===== config.mk =====
export PLATFORM = ihp-sg13g2
export DESIGN_NAME = alu_op_sequencer
export DESIGN_NICKNAME = d
export VERILOG_FILES = /design/src/rtl/alu_seq_pkg.sv /design/src/rtl/alu_seq_regfile.sv /design/src/rtl/alu_op_sequencer.sv
export SDC_FILE = /design/constraint.sdc
export NUM_CORES = 1
export LEC_CHECK = 0
export BUFFER_PORTS_ARGS = -buffer_cell sg13g2_buf_4
export CAP_MARGIN = 20
export CORE_MARGIN = 25
export CORE_UTILIZATION = 55
export CTS_BUF_LIST = sg13g2_buf_4 sg13g2_buf_8
export DETAILED_ROUTE_END_ITERATION = 8
export HOLD_SLACK_MARGIN = 0.06
export PLACE_DENSITY = 0.76
export SLEW_MARGIN = 20
export SYNTH_ARGS = -nofsm -noshare
export SYNTH_HDL_FRONTEND = slang
export SYNTH_SLANG_ARGS = --single-unit

===== constraint.sdc =====
create_clock -name clk -period 1.25 [get_ports clk]
set_input_delay 0.0625 -clock clk [delete_from_list [all_inputs] [get_ports clk]]
set_output_delay 0.0625 -clock clk [all_outputs]
set_load 0.1 [all_outputs]

===== src/rtl/alu_seq_pkg.sv =====
// alu_seq_pkg: shared state encoding, ALU selector codes and size defaults for the ALU op sequencer.
package alu_seq_pkg;

    localparam int ALU_SEQ_WIDTH = 32;
    localparam int ALU_SEQ_REGS  = 8;

    typedef enum logic [1:0] {
        IDLE  = 2'd0,
        ISSUE = 2'd1,
        RESP  = 2'd2
    } state_t;

    localparam logic [3:0] ALU_OP_AND     = 4'b0000;
    localparam logic [3:0] ALU_OP_OR      = 4'b0001;
    localparam logic [3:0] ALU_OP_XOR     = 4'b0010;
    localparam logic [3:0] ALU_OP_PASSA   = 4'b0011;
    localparam logic [3:0] ALU_OP_ADD     = 4'b0100;
    localparam logic [3:0] ALU_OP_PASSB   = 4'b0101;
    localparam logic [3:0] ALU_OP_SUB     = 4'b0110;
    localparam logic [3:0] ALU_OP_SLT     = 4'b0111;
    localparam logic [3:0] ALU_OP_ILLEGAL = 4'b1000;
    localparam logic [3:0] ALU_OP_SLL     = 4'b1001;
    localparam logic [3:0] ALU_OP_SRL     = 4'b1010;
    localparam logic [3:0] ALU_OP_SRA     = 4'b1011;
    localparam logic [3:0] ALU_OP_NOP     = 4'b1111;

    function automatic logic is_illegal(input logic [3:0] op);
        return op == ALU_OP_ILLEGAL;
    endfunction

endpackage


===== src/rtl/alu_seq_regfile.sv =====
// alu_seq_regfile: register file with two async read ports and two write ports;
// port 0 (sequencer writeback) overrides port 1 (external load) on an address clash.
module alu_seq_regfile
    import alu_seq_pkg::*;
#(
    parameter int WIDTH = ALU_SEQ_WIDTH,
    parameter int REGS  = ALU_SEQ_REGS,
    localparam int AW   = $clog2(REGS)
) (
    input  logic             clk,
    input  logic             rst_n,
    input  logic [AW-1:0]    ra_addr,
    output logic [WIDTH-1:0] ra_data,
    input  logic [AW-1:0]    rb_addr,
    output logic [WIDTH-1:0] rb_data,
    input  logic             we0,
    input  logic [AW-1:0]    wa0,
    input  logic [WIDTH-1:0] wd0,
    input  logic             we1,
    input  logic [AW-1:0]    wa1,
    input  logic [WIDTH-1:0] wd1
);

    logic [WIDTH-1:0] mem [REGS];

    assign ra_data = mem[ra_addr];
    assign rb_data = mem[rb_addr];

    // Port 0 is assigned last so its write lands when both hit one address.
    always_ff @(posedge clk or negedge rst_n) begin
        if (!rst_n) begin
            for (int i = 0; i < REGS; i++) mem[i] <= '0;
        end else begin
            if (we1) mem[wa1] <= wd1;
            if (we0) mem[wa0] <= wd0;
        end
    end

endmodule


===== src/rtl/alu_op_sequencer.sv =====
// alu_op_sequencer: reads operands, drives an external combinational ALU, writes back and returns the result.
// Define ALU_SEQ_BACK2BACK_EN to accept a new request in RESP while the result is taken (1 op / 2 cycles).
module alu_op_sequencer
    import alu_seq_pkg::*;
#(
    parameter int WIDTH = ALU_SEQ_WIDTH,
    parameter int REGS  = ALU_SEQ_REGS,
    localparam int AW   = $clog2(REGS)
) (
    input  logic             clk,
    input  logic             rst_n,
    input  logic             req_valid,
    output logic             req_ready,
    input  logic [3:0]       req_op,
    input  logic [AW-1:0]    req_ra,
    input  logic [AW-1:0]    req_rb,
    input  logic [AW-1:0]    req_rd,
    input  logic             ld_en,
    input  logic [AW-1:0]    ld_addr,
    input  logic [WIDTH-1:0] ld_data,
    output logic [3:0]       alu_sel,
    output logic [WIDTH-1:0] alu_a,
    output logic [WIDTH-1:0] alu_b,
    input  logic [WIDTH-1:0] alu_y,
    input  logic             alu_zero,
    output logic             rsp_valid,
    input  logic             rsp_ready,
    output logic [WIDTH-1:0] rsp_data,
    output logic             rsp_zero,
    output logic             rsp_illegal,
    output logic [15:0]      op_count
);

    state_t           state, state_nx;
    logic [AW-1:0]    rd;
    logic [WIDTH-1:0] ra_data, rb_data;
    logic             accept;

    assign accept = req_valid && req_ready;

    alu_seq_regfile #(.WIDTH(WIDTH), .REGS(REGS)) u_rf (
        .clk     (clk),
        .rst_n   (rst_n),
        .ra_addr (req_ra),
        .ra_data (ra_data),
        .rb_addr (req_rb),
        .rb_data (rb_data),
        .we0     (state == ISSUE),
        .wa0     (rd),
        .wd0     (alu_y),
        .we1     (ld_en),
        .wa1     (ld_addr),
        .wd1     (ld_data)
    );

    always_ff @(posedge clk or negedge rst_n) begin
        if (!rst_n) state <= IDLE;
        else        state <= state_nx;
    end

    // RESP only reaches ISSUE directly when the back-to-back accept is enabled.
    always_comb begin
        state_nx = (state == ISSUE) ? RESP :
                   accept ? ISSUE :
                   (state == RESP && !rsp_ready) ? RESP : IDLE;
    end

    always_comb begin
`ifdef ALU_SEQ_BACK2BACK_EN
        req_ready = (state == IDLE) || (state == RESP && rsp_ready);
`else
        req_ready = (state == IDLE);
`endif
        rsp_valid = (state == RESP);
    end

    always_ff @(posedge clk or negedge rst_n) begin
        if (!rst_n) begin
            alu_sel     <= ALU_OP_NOP;
            alu_a       <= '0;
            alu_b       <= '0;
            rd          <= '0;
            rsp_data    <= '0;
            rsp_zero    <= 1'b0;
            rsp_illegal <= 1'b0;
            op_count    <= '0;
        end else begin
            if (accept) begin
                alu_sel <= req_op;
                alu_a   <= ra_data;
                alu_b   <= rb_data;
                rd      <= req_rd;
            end
            if (state == ISSUE) begin
                rsp_data    <= alu_y;
                rsp_zero    <= alu_zero;
                rsp_illegal <= is_illegal(alu_sel);
            end
            if (state == RESP && rsp_ready) op_count <= op_count + 16'd1;
        end
    end

endmodule

==> insert_results.sql, run 1 <==
INSERT INTO impl_metrics (metric_group, metric, value, unit) VALUES
('status', 'status', 'finished, final reports clean', ''),
('setup_path', 'worst_setup_path_startpoint', 'state[0]', ''),
('sta', 'relSlewSlack', '84.31', '%'),
('floorplanning', 'ios', '206', ''),
('floorplanning', 'design.die.area', '100100', 'um2'),
('sta', 'timing_max_transition_violations_final', '0', ''),
('setup_path', 'required', '1.43', 'ns'),
('drt', 'ant_nets', '0', ''),
('placed_design', 'post-dp-hpwl', '63120', 'um'),
('setup_path', 'critPathArrivalTime', '1.38', 'ns'),
('placed_design', 'placement.io_buffers', '205', ''),
('clock_tree', 'cts_root_buffer', 'buf_8', ''),
('clock_tree', 'worstSkewPairLatency', '0.31', 'ns'),
('sta', 'timing.clock.skew', '0.008945', 'ns'),
('sta', 'setup_viol_count_final', '0', ''),
('drt', 'vias', '14300', ''),
('logic_synthesis', 'yosys_register_bits', '379', ''),
('final_layout', 'syn2layout_area_growth', '17.04', '%'),
('final_layout', 'nNetsFinal', '2131', ''),
('placed_design', 'routabilityCongestion', '0.5126', ''),
('global_route', 'first_global_vias', '15410', ''),
('logic_synthesis', 'synth_fp_nets', '1689', ''),
('drt', 'detail_route.wl_per_cell', '41.42', 'um'),
('logic_synthesis', 'number_of_distinct_standard_cells_referenced_by_the_synthesized_netlist', '28', ''),
('clock_tree', 'cts_sinks', '379', ''),
('flow_run', 'cap_viol_max_count', '0', ''),
('drt', 'routed_via_density', '6.991', ''),
('sta', 'max_freq', '0.8383', 'GHz'),
('logic_synthesis', 'synth_area_leader_cell', 'dfrbpq_1', ''),
('logic_synthesis', 'yosys_warnings', '1', ''),
('setup_path', 'criticalPathCategory', 'reg2reg', ''),
('logic_synthesis', 'synth_area_leaders', 'dfrbpq_1 48%, mux2_1 25%, mux4_1 12%', ''),
('worst_hold_path', 'hold_start', 'ld_data[5]', ''),
('floorplanning', 'die_x', '316.4', 'um'),
('drt', 'drt_drc_violations_left', '0', ''),
('logic_synthesis', 'yosysTopAreaCellShare', '47.56', '%'),
('floorplanning', 'well_tap_count', '0', ''),
('clock_tree', 'numCtsBuffers', '57', ''),
('clock_tree', 'cts.htree.levels', '3', ''),
('placed_design', 'dpl_worst_slack', '-0.05130', 'ns'),
('sta', 'tightestPinTransition', '0.3935', 'ns'),
('global_route', 'grt_pass1_wl', '124600', 'um'),
('power', 'max-vdd-ir-drop', '0.01490', 'V'),
('logic_synthesis', 'synth_cells', '1603', ''),
('power', 'power_leakage', '1.947', 'uW'),
('floorplanning', 'effective_utilization_at_floorplan', '55.48', '%'),
('sta', 'whs', '0.08688', 'ns'),
('logic_synthesis', 'syn-mean-instance-area', '24.35', 'um2'),
('global_route', 'groute.usage.overall', '10.87', '%'),
('global_route', 'grt_antenna_before_repair', '0', ''),
('worst_hold_path', 'min_path_type', 'in2reg', ''),
('sta', 'period_minus_slack', '1.193', 'ns'),
('clock_tree', 'clock_slew_at_the_register_clock_pins_of_the_worst_setup_and_hold_paths', '0.03', 'ns'),
('final_layout', 'drive_gt1_share', '22.39', '%'),
('floorplanning', 'area_inside_the_core_boundary', '70360', 'um2'),
('drt', 'dr.pass1.iters', '5', ''),
('logic_synthesis', 'yosysSeqAreaShare', '47.56', '%'),
('global_route', 'largest_net_degree_at_the_start_of_global_routing', '9', ''),
('floorplanning', 'die_height', '316.4', 'um'),
('drt', 'first_drt_iteration_drcs', '778', ''),
('setup_path', 'crit_path_start_kind', 'flop', ''),
('sta', 'timing.final.hold_violations', '0', ''),
('final_layout', 'postLayoutCoreUtil', '64.93', '%'),
('sta', 'setup_ws', '0.05707', 'ns'),
('final_layout', 'num_antenna_cells', '0', ''),
('clock_tree', 'cts-root-to-sink-buffers', '3', ''),
('drt', 'routed_wirelength', '84750', 'um'),
('setup_path', 'regToRegStartpoint', 'state[0]', ''),
('sta', 'drv_fanout', '0', ''),
('power', 'design_power_total', '52830', 'uW'),
('sta', 'part_of_the_cycle_the_worst_path_needs', '95.43', '%'),
('global_route', 'overflow', '0', ''),
('setup_path', 'critPathCaptureType', 'flop', ''),
('logic_synthesis', 'mappedNetlistArea', '39040', 'um2'),
('floorplanning', 'core.rowCount', '70', ''),
('power', 'power-per-cell-area', '1156', 'nW/um2'),
('clock_tree', 'tritoncts', 'done', ''),
('setup_path', 'crit_fanout', '7', '');
==> power breakdown <==
group	internal [uW]	total, uW	switching, uW
combinational	9390	19200	9770
sequential	24300	27200	2920
clock	3420	6510	3080
==> cell families after synthesis <==
logic type,synth area share [%]
mux,37.97
flops,47.56
buf+inv,6.568
simple gates,4.193
compound gates,3.114
xor+xnor,0.5950
==> Yosys cell counts (all sizes together) <==
cell	instances
nand3b	2
nand2b	8
nand3	4
or2	2
inv	10
and2	2
xnor2	12
nor2b	65
mux2	548
dfrbpq	379
xor2	4
nor2	11
or3	1
nand4	5
buf	202
nor4	2
and4	1
nand2	76
o21ai	70
nor3	7
a21oi	64
mux4	128
==> timing repair <==
item / 4_1_cts / 5_1_grt
pin swaps: 0 / 1
gates cloned: 0 / 0
hold endpoints to repair: 121 / 13
hold buffers: 64 / 7
gates resized for setup: 5 / 2
setup buffers: 0 / 2
setup endpoints to repair: 25 / 149
==> critical path, cell delays in order, from the launching register on <==
cell and delay (ns):
dfrbpq_1 0.23, nand3b_1 0.13, buf_4 0.10, nor4_2 0.13, buf_2 0.16, nand4_1 0.17
xnor2_1 0.14
==> path summary, 6_finish.rpt <==
path	end	slack, ns	cells after the start
max reg2reg	op_count[12]	0.06	6
max	op_count[12]	0.06	6
min reg2reg	alu_b[27]	0.29	2
min	u_rf.mem[229]	0.09	3
max in group asynchronous	rsp_data[29]	0.29	5
min in group asynchronous	u_rf.mem[234]	0.40	2
==> stage by stage <==
| stage | instances | TNS [ns] | area, um2 |
|---|---|---|---|
| after floorplan | 1603 | 0 | 39060 |
| after global placement | 1913 | -0.09864 | 43100 |
| after detailed placement | 1913 | -0.6170 | 43100 |
| after CTS | 2037 | 0 | 45540 |
| after global routing | 2046 | -0.01396 | 45690 |
| final | 2046 | 0 | 45690 |
==> cell usage in the layout, fill, tap and decap left out, types with 7 or more instances in the layout <==
| master | count |
|---|---|
| nor2b_1 | 64 |
| o21ai_1 | 70 |
| inv_1 | 11 |
| buf_2 | 74 |
| mux4_1 | 128 |
| a21oi_1 | 64 |
| dfrbpq_2 | 10 |
| buf_4 | 243 |
| nand2_1 | 76 |
| dfrbpq_1 | 369 |
| dlygate4sd3_1 | 71 |
| nor3_2 | 7 |
| buf_8 | 117 |
| xnor2_1 | 12 |
| nor2_1 | 10 |
| mux2_1 | 548 |
| buf_1 | 138 |
==> area by class of cell <==
cell class	instances	area, um2
Inverter	10	56.25
Sequential cell	379	18580
Clock buffer	58	1368
Multi-Input combinational cell	1012	17920
Timing Repair Buffer	585	7751
Fill cell	3125	24670
Clock inverter	2	10.89
==> sequential cells by signal, indices dropped and copies added, names as in the netlist <==
| signal | cells |
|---|---|
| alu_b | 32 |
| alu_sel | 4 |
| rsp_data | 32 |
| alu_a | 32 |
| state | 2 |
| u_rf.mem | 256 |
| rd | 3 |
| rsp_illegal | 1 |
| rsp_zero | 1 |
| op_count | 16 |
==> per-layer routing <==
metal / GRT usage, % / share of wire, % / routed length, um
Metal2: 26.81 / 53 / 45230
Metal3: 17.48 / 45 / 37830
Metal4: 0.1328 / 2.0 / 1682
Metal5: 0 / 0 / 0
No activity file was read; power rests on OpenSTA's default activity.
==> run 2, diff against run 1 <==
--- a/config.mk
+++ b/config.mk
@@ -7,7 +7,6 @@
 export LEC_CHECK = 0
 export BUFFER_PORTS_ARGS = -buffer_cell sg13g2_buf_4
 export CAP_MARGIN = 20
-export CORE_MARGIN = 25
 export CORE_UTILIZATION = 55
 export CTS_BUF_LIST = sg13g2_buf_4 sg13g2_buf_8
 export DETAILED_ROUTE_END_ITERATION = 8
==> insert_results.sql, run 2 (synthesized netlist as in run 1, its figures left out) <==
INSERT INTO impl_metrics (metric_group, metric, value, unit) VALUES
('power', 'design_power_total', '52720', 'uW'),
('placed_design', 'routabilityCongestion', '0.5082', ''),
('setup_path', 'timing.critical_path.slowest_stage_cell', 'mux2_1', ''),
('drt', 'ant_nets', '0', ''),
('final_layout', 'most_frequent_cells_in_the_layout', '548 x mux2_1, 369 x dfrbpq_1, 241 x buf_4', ''),
('drt', 'routed_via_density', '6.996', ''),
('floorplanning', 'effective_utilization_at_floorplan', '55.48', '%'),
('global_route', 'overflow', '0', ''),
('setup_path', 'worst_path_largest_cell_delay', '0.20', 'ns'),
('power', 'p_int', '37070', 'uW'),
('floorplanning', 'area_inside_the_core_boundary', '70360', 'um2'),
('setup_path', 'r2r_end', 'u_rf.mem[109]', ''),
('setup_path', 'critPathCaptureType', 'flop', ''),
('setup_path', 'path_buf_inv', '4', ''),
('drt', 'routed_wirelength', '83430', 'um'),
('placed_design', 'place_inst', '1938', ''),
('power', 'power-per-cell-area', '1151', 'nW/um2'),
('sta', 'setup_viol_count_final', '0', ''),
('sta', 'tightestPinTransition', '0.3202', 'ns'),
('clock_tree', 'cts.htree.levels', '3', ''),
('clock_tree', 'clock_slew_at_the_register_clock_pins_of_the_worst_setup_and_hold_paths', '0.03', 'ns'),
('final_layout', 'post_route_non_filler_standard_cell_count', '2066', ''),
('setup_path', 'cpLargestDelayFamily', 'buffers and inverters', ''),
('power', 'power_switching', '15650', 'uW'),
('sta', 'timing_max_transition_violations_final', '0', ''),
('setup_path', 'required', '1.44', 'ns'),
('placed_design', 'dpl_worst_slack', '0.02618', 'ns'),
('final_layout', 'num_antenna_cells', '0', ''),
('setup_path', 'crit_fanout', '4', ''),
('sta', 'fin_tns_setup', '0', 'ns'),
('power', 'sequential_cell_fraction_of_total_power', '51.4', '%'),
('sta', 'period_minus_slack', '1.187', 'ns'),
('setup_path', 'crit_path_start_kind', 'flop', ''),
('final_layout', 'registers.top_by_ff_count', 'u_rf.mem', ''),
('floorplanning', 'ios', '206', ''),
('drt', 'detail_route.wl_per_cell', '40.38', 'um'),
('drt', 'route.metal4.wl', '1700', 'um'),
('drt', 'first_drt_iteration_drcs', '713', ''),
('setup_path', 'critPathArrivalTime', '1.38', 'ns'),
('sta', 'max_freq', '0.8424', 'GHz'),
('floorplanning', 'die_height', '301.4', 'um'),
('final_layout', 'drive_gt1_share', '21.59', '%'),
('worst_hold_path', 'min_path_type', 'in2reg', ''),
('sta', 'timing.clock.skew', '0.01146', 'ns'),
('clock_tree', 'cts-root-to-sink-buffers', '3', ''),
('clock_tree', 'cts_sinks', '379', ''),
('final_layout', 'postLayoutCoreUtil', '65.11', '%'),
('global_route', 'groute.usage.overall', '11.76', '%'),
('final_layout', 'layout_commonest_cell', 'mux2_1', ''),
('final_layout', 'largest_reg_flops', '256', ''),
('power', 'power.combinational.fraction', '36.5', '%'),
('flow_run', 'cap_viol_max_count', '0', ''),
('power', 'share_clk_of_total_power', '12.2', '%'),
('setup_path', 'cp_common_cell', 'buf_1', ''),
('drt', 'metal3WireLength', '37410', 'um'),
('worst_hold_path', 'hold_start', 'req_ra[2]', ''),
('setup_path', 'criticalPathCategory', 'reg2reg', ''),
('drt', 'drt_drc_violations_left', '0', ''),
('global_route', 'first_global_vias', '15480', ''),
('setup_path', 'cells_traversed_along_the_worst_timing_path', 'buf_2 -> nand3b_1 -> buf_4 -> nor3_2 -> buf_1 -> buf_1 -> mux2_1', ''),
('clock_tree', 'cts_root_buffer', 'buf_8', ''),
('drt', 'dr.pass1.iters', '5', ''),
('worst_hold_path', 'hold_path_end', 'alu_a[27]', ''),
('global_route', 'grt_antenna_before_repair', '0', ''),
('placed_design', 'post-dp-hpwl', '62200', 'um'),
('drt', 'detail_route.wirelength.metal2', '44280', 'um'),
('floorplanning', 'die_x', '301.4', 'um'),
('power', 'power_leakage', '1.942', 'uW'),
('drt', 'vias', '14450', ''),
('setup_path', 'r2r_setup_slack', '0.06', 'ns'),
('final_layout', 'nNetsFinal', '2152', ''),
('sta', 'part_of_the_cycle_the_worst_path_needs', '94.96', '%'),
('sta', 'drv_fanout', '0', ''),
('placed_design', 'placement.io_buffers', '205', ''),
('power', 'max-vdd-ir-drop', '0.01746', 'V'),
('final_layout', 'syn2layout_area_growth', '17.37', '%'),
('sta', 'setup_repair_after_global_routing_missed_its_margin', 'false', ''),
('setup_path', 'timing.reg2reg.worst_path_depth', '7', ''),
('global_route', 'largest_net_degree_at_the_start_of_global_routing', '9', ''),
('sta', 'setup_ws', '0.06295', 'ns'),
('status', 'status', 'finished, final reports clean', ''),
('worst_hold_path', 'whs_path_depth', '3', ''),
('clock_tree', 'worstSkewPairLatency', '0.32', 'ns'),
('global_route', 'grt_pass1_wl', '123500', 'um'),
('setup_path', 'regToRegStartpoint', 'state[1]', ''),
('clock_tree', 'numCtsBuffers', '57', ''),
('sta', 'timing.final.hold_violations', '0', ''),
('floorplanning', 'well_tap_count', '0', ''),
('floorplanning', 'core.rowCount', '70', ''),
('floorplanning', 'design.die.area', '90850', 'um2'),
('power', 'sw_frac_of_total', '29.69', '%'),
('clock_tree', 'tritoncts', 'done', ''),
('sta', 'relSlewSlack', '87.23', '%');
-- run 2: timing repair --
action                                 CTS  global route
hold buffers                            55            11
endpoints found under the hold margin   75            26
pin swaps                                1             1
resized for setup                        2             7
setup buffers                            1             2
setup endpoints to repair                2           131
-- run 2: per-stage QoR --
| step | area (um2) | hold slack, ns |
|---|---|---|
| final | 45810 | 0.08242 |
| after global routing | 45810 | 0.06036 |
| after CTS | 45590 | 0.06026 |
| after detailed placement | 43310 | 0.2219 |
| after global placement | 43310 | 0.2178 |
| after floorplan | 39060 | 0.1438 |
-- run 2: how the worst max path moves through the flow --
stage | depth (start not counted) | from | to | slack, ns
4_1_cts | 6 | state[1] | u_rf.mem[38] | -0.002
5_1_grt | 7 | state[1] | u_rf.mem[76] | 0.01
3_5_place_dp | 6 | state[1] | u_rf.mem[106] | 0.03
6_report | 7 | state[1] | u_rf.mem[109] | 0.06
2_1_floorplan | 6 | op_count[2] | op_count[12] | 0.01
3_3_place_gp | 6 | state[1] | u_rf.mem[102] | 0.04
-- run 2: power groups by stage --
| stage | combinational [uW] | sequential, uW | clock, uW |
|---|---|---|---|
| finish | 19200 | 27100 | 6420 |
| global route | 20200 | 27500 | 6870 |
| global placement | 18600 | 27000 | 0 |
| CTS | 19200 | 27000 | 6420 |
| detailed placement | 18900 | 27200 | 0 |
| floorplan | 10100 | 31100 | 0 |
-- run 2: layer usage --
metal / track usage [%] / up-vias / part of all wire (%)
Metal1: - / 7233 / -
Metal2: 28.59 / 6933 / 53
Metal3: 19.21 / 282 / 45
Metal4: 0.1266 / 5 / 2.0
Metal5: 0 / - / 0.050
-- run 2: worst min-delay path, cell delays in order --
cell and delay (ns):
buf_4 0.11, a21oi_1 0.12, o21ai_1 0.06
-- run 2: layout make-up --
| class | instances | area (um2) |
|---|---|---|
| Fill cell | 3109 | 24550 |
| Clock inverter | 2 | 16.33 |
| Timing Repair Buffer | 606 | 7887 |
| Sequential cell | 379 | 18580 |
| Clock buffer | 57 | 1344 |
| Multi-Input combinational cell | 1012 | 17920 |
| Inverter | 10 | 56.25 |
